<file path="config.mk">
export PLATFORM = asap7
export DESIGN_NAME = regfile_scoreboard
export DESIGN_NICKNAME = d
export VERILOG_FILES = /design/src/rtl/regfile_scoreboard.sv
export SDC_FILE = /design/constraint.sdc
export NUM_CORES = 2
export LEC_CHECK = 0
export ABC_AREA = 1
export BUFFER_PORTS_ARGS = -buffer_cell BUFx3_ASAP7_75t_R
export CELL_PAD_IN_SITES_DETAIL_PLACEMENT = 1
export CELL_PAD_IN_SITES_GLOBAL_PLACEMENT = 2
export CORE_ASPECT_RATIO = 1.1
export CORE_MARGIN = 1
export CORE_UTILIZATION = 43
export CORNER = BC
export DETAILED_ROUTE_END_ITERATION = 10
export PLACE_DENSITY_LB_ADDON = 0.1
export SYNTH_ARGS = -nofsm -noshare
export SYNTH_HDL_FRONTEND = slang
export SYNTH_SLANG_ARGS = --single-unit
</file>
<file path="constraint.sdc">
# times in ps, capacitances in fF
create_clock -name clk -period 276 [get_ports clk]
set_clock_uncertainty 15 [all_clocks]
set_input_delay 27.6 -clock clk [delete_from_list [all_inputs] [get_ports clk]]
set_output_delay 27.6 -clock clk [all_outputs]
set_load 5 [all_outputs]
</file>
<file path="src/rtl/regfile_scoreboard.sv">
// Integer register file with writeback-to-read bypass and a per-register busy
// scoreboard that gates instruction issue on RAW/WAW hazards.
module regfile_scoreboard #(
  parameter int unsigned DATA_W = 32,
  parameter int unsigned ADDR_W = 5,
  parameter bit          BYPASS = 1'b1
) (
  input  logic              clk,
  input  logic              rst_n,
  input  logic [ADDR_W-1:0] rs1_sel_in,
  input  logic [ADDR_W-1:0] rs2_sel_in,
  input  logic              rs1_en,
  input  logic              rs2_en,
  output logic [DATA_W-1:0] rs1_value_out,
  output logic [DATA_W-1:0] rs2_value_out,
  output logic              rs1_busy,
  output logic              rs2_busy,
  input  logic              issue_valid,
  input  logic              issue_rd_en,
  input  logic [ADDR_W-1:0] issue_rd,
  output logic              issue_ready,
  input  logic              write_enable,
  input  logic [ADDR_W-1:0] rd_sel_in,
  input  logic [DATA_W-1:0] write_data_in,
  input  logic              flush
);

  localparam int unsigned NREGS = 2**ADDR_W;

  logic [DATA_W-1:0] regs [NREGS];
  logic [NREGS-1:0]  busy;
  logic [NREGS-1:0]  busy_next;

  logic wr_active;
  logic rs1_fwd, rs2_fwd, rd_fwd;
  logic rd_busy;
  logic raw, waw;
  logic issue_accept;

  assign wr_active = write_enable && (rd_sel_in != '0);

  // Forward match only exists with bypass; it also exempts busy, so without
  // bypass a register reads busy until the cycle after its writeback.
  assign rs1_fwd = BYPASS && write_enable && (rd_sel_in == rs1_sel_in);
  assign rs2_fwd = BYPASS && write_enable && (rd_sel_in == rs2_sel_in);
  assign rd_fwd  = BYPASS && write_enable && (rd_sel_in == issue_rd);

  always_comb begin
    rs1_value_out = '0;
    if (rs1_sel_in != '0) begin
      rs1_value_out = rs1_fwd ? write_data_in : regs[rs1_sel_in];
    end
  end

  always_comb begin
    rs2_value_out = '0;
    if (rs2_sel_in != '0) begin
      rs2_value_out = rs2_fwd ? write_data_in : regs[rs2_sel_in];
    end
  end

  assign rs1_busy = busy[rs1_sel_in] && !rs1_fwd;
  assign rs2_busy = busy[rs2_sel_in] && !rs2_fwd;
  assign rd_busy  = busy[issue_rd]   && !rd_fwd;

  assign raw          = (rs1_en && rs1_busy) || (rs2_en && rs2_busy);
  assign waw          = issue_rd_en && rd_busy;
  assign issue_ready  = !raw && !waw && !flush;
  assign issue_accept = issue_valid && issue_ready;

  // Clear before set so a same-edge issue keeps the register busy for the
  // newer producer; flush overrides both.
  always_comb begin
    busy_next = busy;
    if (wr_active) begin
      busy_next[rd_sel_in] = 1'b0;
    end
    if (issue_accept && issue_rd_en && (issue_rd != '0)) begin
      busy_next[issue_rd] = 1'b1;
    end
    if (flush) begin
      busy_next = '0;
    end
  end

  always_ff @(posedge clk or negedge rst_n) begin
    if (!rst_n) begin
      busy <= '0;
      for (int unsigned i = 0; i < NREGS; i++) begin
        regs[i] <= '0;
      end
    end else begin
      busy <= busy_next;
      if (wr_active) begin
        regs[rd_sel_in] <= write_data_in;
      end
    end
  end

endmodule

</file>
After elaboration in Yosys (flattened, before gate mapping). Index checks and enable logic that the tools add are counted.

$lt $le $gt $ge: 10. Equality and inequality tests: 3. Muxes and demuxes: 26. Bitwise logic cells: 6. Reductions and logical operators: 29.

Operator list (number): $bwmux 1024 (1); $mux 32 (12); $bmux 32 s5 (2); $demux 32 s5 (1); $and 32x32->32 (1); $not 32->32 (1); $or 32x32->32 (1); $lt 5x6->1 const B (4); $reduce_bool 5->1 (4); $ge 6x6->1 const B (3); $logic_and 1x1->1 (18); $not 5->6 (3); $bmux 1 s5 (3); $eq 5x5->1 (3); $demux 1 s5 (2); $ge 5x1->1 const B (2); $logic_not 1->1 (6); $lt 6x1->1 const B (1); $mux 1 (5); $logic_or 1x1->1 (1).

Bits in registers: 1056. Output and inout bits: 67. Word-level logic and storage cells: 107.

Longest topological paths before layout.
Depth after elaboration: 14. Gate-level depth with buffers: 15. Mapped depth without buffers: 12.

Least setup slack after synthesis. OpenSTA, ideal clock, no wires.

Path kind: input -> output. Start point: in rs2_sel_in[0]. End point: out rs2_value_out[24]. Arrival: 217.3 ps. Required time: 233.4 ps. Slack: 16.1 ps. Cell stages on the path: 13. Path through: BUFx6f > INVx3 > NOR2x2 > BUFx6f > BUFx3 > BUFx3 > NAND2x1 > OA211x2 > OAI21x1 > AOI21x1 > NAND2x1 > OAI21x1 > AOI21x1.

Cells in the longest elaborated chain, start to end: 6. Elaborated cells on any way between the ends: 9.

RTL lines: start, declared (RTL line 11) `input logic [ADDR_W-1:0] rs2_sel_in,`; $not 5->6 (not written as such) (RTL line 58) `rs2_value_out = rs2_fwd ? write_data_in : regs[rs2_sel_in];`; $bmux 32 s5 (RTL line 58); $mux 32 (not written as such) (2 in a row) (RTL line 58); $mux 32 (RTL line 58); $mux 32 * (RTL line 57) `if (rs2_sel_in != '0) begin`; end, declared (RTL line 15) `output logic [DATA_W-1:0] rs2_value_out,`.

Every way passes the cells marked *; elsewhere a longest branch is shown, timed or not. The select of a mux whose other input is x is not followed.

Worst setup path in the final report.
Start point: in rs1_sel_in[0]. End point: out rs1_value_out[23].

Cells in the longest elaborated chain, start to end: 6. Elaborated cells on any way between the ends: 9.

RTL lines: start, declared (RTL line 10) `input logic [ADDR_W-1:0] rs1_sel_in,`; $not 5->6 (not written as such) (RTL line 51) `rs1_value_out = rs1_fwd ? write_data_in : regs[rs1_sel_in];`; $bmux 32 s5 (RTL line 51); $mux 32 (not written as such) (2 in a row) (RTL line 51); $mux 32 (RTL line 51); $mux 32 * (RTL line 50) `if (rs1_sel_in != '0) begin`; end, declared (RTL line 14) `output logic [DATA_W-1:0] rs1_value_out,`.

Marks and branches as above.

==> summary.md <==
| Metric | Value |
|---|---|
| Share of cells above drive strength 1 | `27.9%` |
| Worst min-delay path class | `in2reg` |
| Power Density | `roughly 16000 mW/mm^2` |
| Aggregate global routing overflow | `0` |
| Failing checks | `setup timing` |
| FFs w/ async S/R, synth | `100%` |
| Die X | `between 40 and 50 um` |
| Pins Over Slew Limit | `0` |
| Setup violators final | `67` |
| Fin Setup TNS | `-2651 ps` |
| Antenna cells | `0` |
| Final Hold Violating Endpoints | `0` |
| M4 Wirelength | `5640 um` |
| Largest net degree at the start of global routing | `71` |
| Worst setup EP type | `output pin` |
| Worst rel slew slack | `between 30% and 40%` |
| LEAKAGE | `between 0.5 and 0.6 uW` |
| # rows | `roughly 180` |
| Top routing layer in use | `M6` |
| Outcome | `complete, but fails checks` |
| CP Class | `in2out` |
| Detailed-route DRC error count | `0` |
| Vias/cell | `about 9` |
| Port bufs | `126` |
| Clk Latency, worst-skew pair | `83 ps` |
| Final ANT Viol Nets | `0` |
| Ys flop type | `DFFASRHQNx1` |
| Fin util | `between 50 and 60%` |
| Die Footprint | `0.00240 mm^2` |
| Worst slew pin tran | `between 200 and 250 ps` |
| Peak supply drop | `0.00926 V` |
| Most common cell in the netlist | `AO21x1` |
| Initial core utilization | `43.2%` |
| Required time worst endpoint | `roughly 230 ps` |
| Number of iterations in the first detailed-routing pass | `4` |
| Area of the multi-input gates | `between 400 and 500 um^2` |
| Max-Cap Viols | `0` |
| Fin crit share | `121%` |
| Detailed router's first-iteration violation count | `roughly 2300` |
| Synth area leaders | `DFFASRHQNx1 41%, AO21x1 13%, OA21x2 8.6%` |
| H-Tree Depth | `2` |
| # IOs | `~130` |
| Pre-CTS setup slack | `-39.7 ps` |
| Via count | `roughly 83000` |
| M3 wire len | `roughly 19000 um` |
| Most frequent CP cell | `BUFx6f` |
| Overall Global Routing Usage | `between 15 and 20%` |
| Startpoint types | `primary input` |
| Seq cells post-synth | `between 1000 and 1500` |
| Routed len/inst | `4.10 um` |
| Slowest stage delay, CP | `28 ps` |
| CTS Buf Count | `58` |
| Unrepaired setup endpoints after global routing | `true` |
| Core area | `0.00220 mm^2` |
| Highest Clock Rate | `3000 MHz` |
| FF+latch area | `between 300 and 400 um^2` |
| CTS tree | `built` |
| M2 WL | `approximately 13000 um` |
| First-pass GRT wire length | `approximately 52000 um` |
| # clock sinks | `approximately 1000` |
| Clk slew on worst S/H paths | `~14 ps` |
| Mean post-synth cell area | `approximately 0.13 um^2` |
| Top cell type's share of synthesized area | `40.9%` |
| Design Area, Final | `approximately 0.0011 mm^2` |
| Die Y | `around 51 um` |
| Arr. time, crit path | `~290 ps` |
| Hpwl dp | `between 20000 and 30000 um` |
| Area growth from synthesis to layout | `17.6%` |
| Post-Synthesis Cells | `a little over 7000` |
| Cell Area, Synth | `950 um^2` |
| Gpl congestion | `between 0.6 and 0.7` |
| Root Driver | `BUFx16f` |
| Most frequent cells after synthesis | `1447 x AO21x1, 1024 x DFFASRHQNx1, 921 x NAND2x1` |
| Seq/Total Area, Yosys | `40.9%` |
| Placed inst area | `~0.0011 mm^2` |
| Period minus WS final | `roughly 330 ps` |
| Final Power | `about 18000 uW` |
| CP Cell Sequence | `BUFx6f -> BUFx6f -> NOR2x2 -> BUFx10 -> BUFx6f -> BUFx3 -> AO221x1 -> INVx1 -> AOI221x1 -> OAI21x1 -> AOI21x1 -> BUFx3` |
| Synth warn | `1` |
| Max Root-Sink Buffers | `3` |
| CP Max Fanout | `19` |
| Vias in the first global route | `around 70000` |
| Most area-hungry cell type in the Yosys netlist | `DFFASRHQNx1` |
| Slowest cell on crit path | `BUFx6f` |
| Filler Cell Count | `approximately 15000` |
| Slack of the critical path | `-57.4 ps` |
| WL final | `about 38000 um` |
| Final nets | `slightly below 9000` |
| Synth unique cells | `36` |
[cells in the final DEF (no fill, tap or decap), types with 13 or more instances in the layout]
cell         instances
AND2x2              14
AND3x1              49
AO21x1            1444
AO221x1            252
AO22x1              22
AO32x1              32
AOI211x1            18
AOI21x1            214
AOI221x1           111
AOI22x1             37
BUFx2              240
BUFx24              54
BUFx3              718
BUFx6f             316
DFFASRHQNx1       1024
INVx1              586
INVx2               21
INVx3               13
NAND2x1            878
NAND2x2             45
NAND3x1             35
NOR2x1             531
OA211x2            149
OA21x2             801
OAI21x1             84
TIEHIx1           1024
[state kept, by name (all words and copies together), names as in the netlist]
signal / cells
regs: 992
busy: 32
[routing by layer]
metal,vias up,global-route usage (%)
M5,18,2.51
M2,49134,42.9
M1,26635,-
M7,-,0
M6,0,0.153
M4,547,6.16
M3,7026,38.0
[repair_timing]
action / 4_1_cts / 5_1_grt
setup buffers: 96 / 45
hold endpoints to repair: 1771 / 0
endpoints found under the setup margin: 67 / 73
gates resized for setup: 29 / 46
hold buffers: 230 / 0
gates cloned: 0 / 1
pin swaps: 109 / 44
[area by class of cell]
| type | count | area share, % |
|---|---|---|
| Tie cell | 1024 | 4.01 |
| Timing Repair Buffer | 1282 | 11.6 |
| Multi-Input combinational cell | 4761 | 43.2 |
| Clock inverter | 14 | 0.104 |
| Inverter | 614 | 2.46 |
| Sequential cell | 1024 | 34.8 |
| Tap cell | 456 | 1.19 |
| Clock buffer | 90 | 2.67 |
[path summary, 6_finish.rpt]
kind | slack [ps] | cells after the start | from | end
setup / recovery | -57 | 12 | rs1_sel_in[0] | rs1_value_out[23]
hold / removal | 15 | 5 | write_data_in[29] | regs[285]
hold reg to reg | 35 | 2 | regs[78] | regs[78]
max in group asynchronous | 79 | 9 | rst_n | regs[253]
setup reg to reg | 11 | 14 | busy[0] | busy[12]
min in group asynchronous | 18 | 7 | rst_n | regs[56]
[worst max-delay path: cells and delay by family]
family,cells,cell delay [ps]
buffers and inverters,7,128
AOI/OAI and AO/OA,4,79
and+or+nand+nor,1,12
[power by group]
part | total, uW | switching [uW] | leakage, uW | internal [uW]
sequential | 7030 | 837 | 0.121 | 6200
clock | 5410 | 2170 | 0.0311 | 3230
combinational | 5490 | 2760 | 0.428 | 2730
[logic make-up (layout without fill, tap and decap cells)]
logic type / count (synthesis) / after routing / synth area share [%]
flops: 1024 / 1024 / 40.9
buf+inv: 1339 / 2000 / 8.62
xor+xnor: 11 / 11 / 0.186
other cells: 1 / 1024 / 0.00461
simple gates: 1571 / 1571 / 14.9
compound gates: 3179 / 3179 / 35.5
[per-stage QoR]
stage | cells | hold WS [ps]
2_1_floorplan | 8148 | -4.30
3_3_place_gp | 8793 | 19.6
3_5_place_dp | 8793 | 20.4
4_1_cts | 9223 | 0.0271
5_1_grt | 9265 | 9.51
6_report | 9265 | 15.4
No activity file was read; power rests on OpenSTA's default activity.
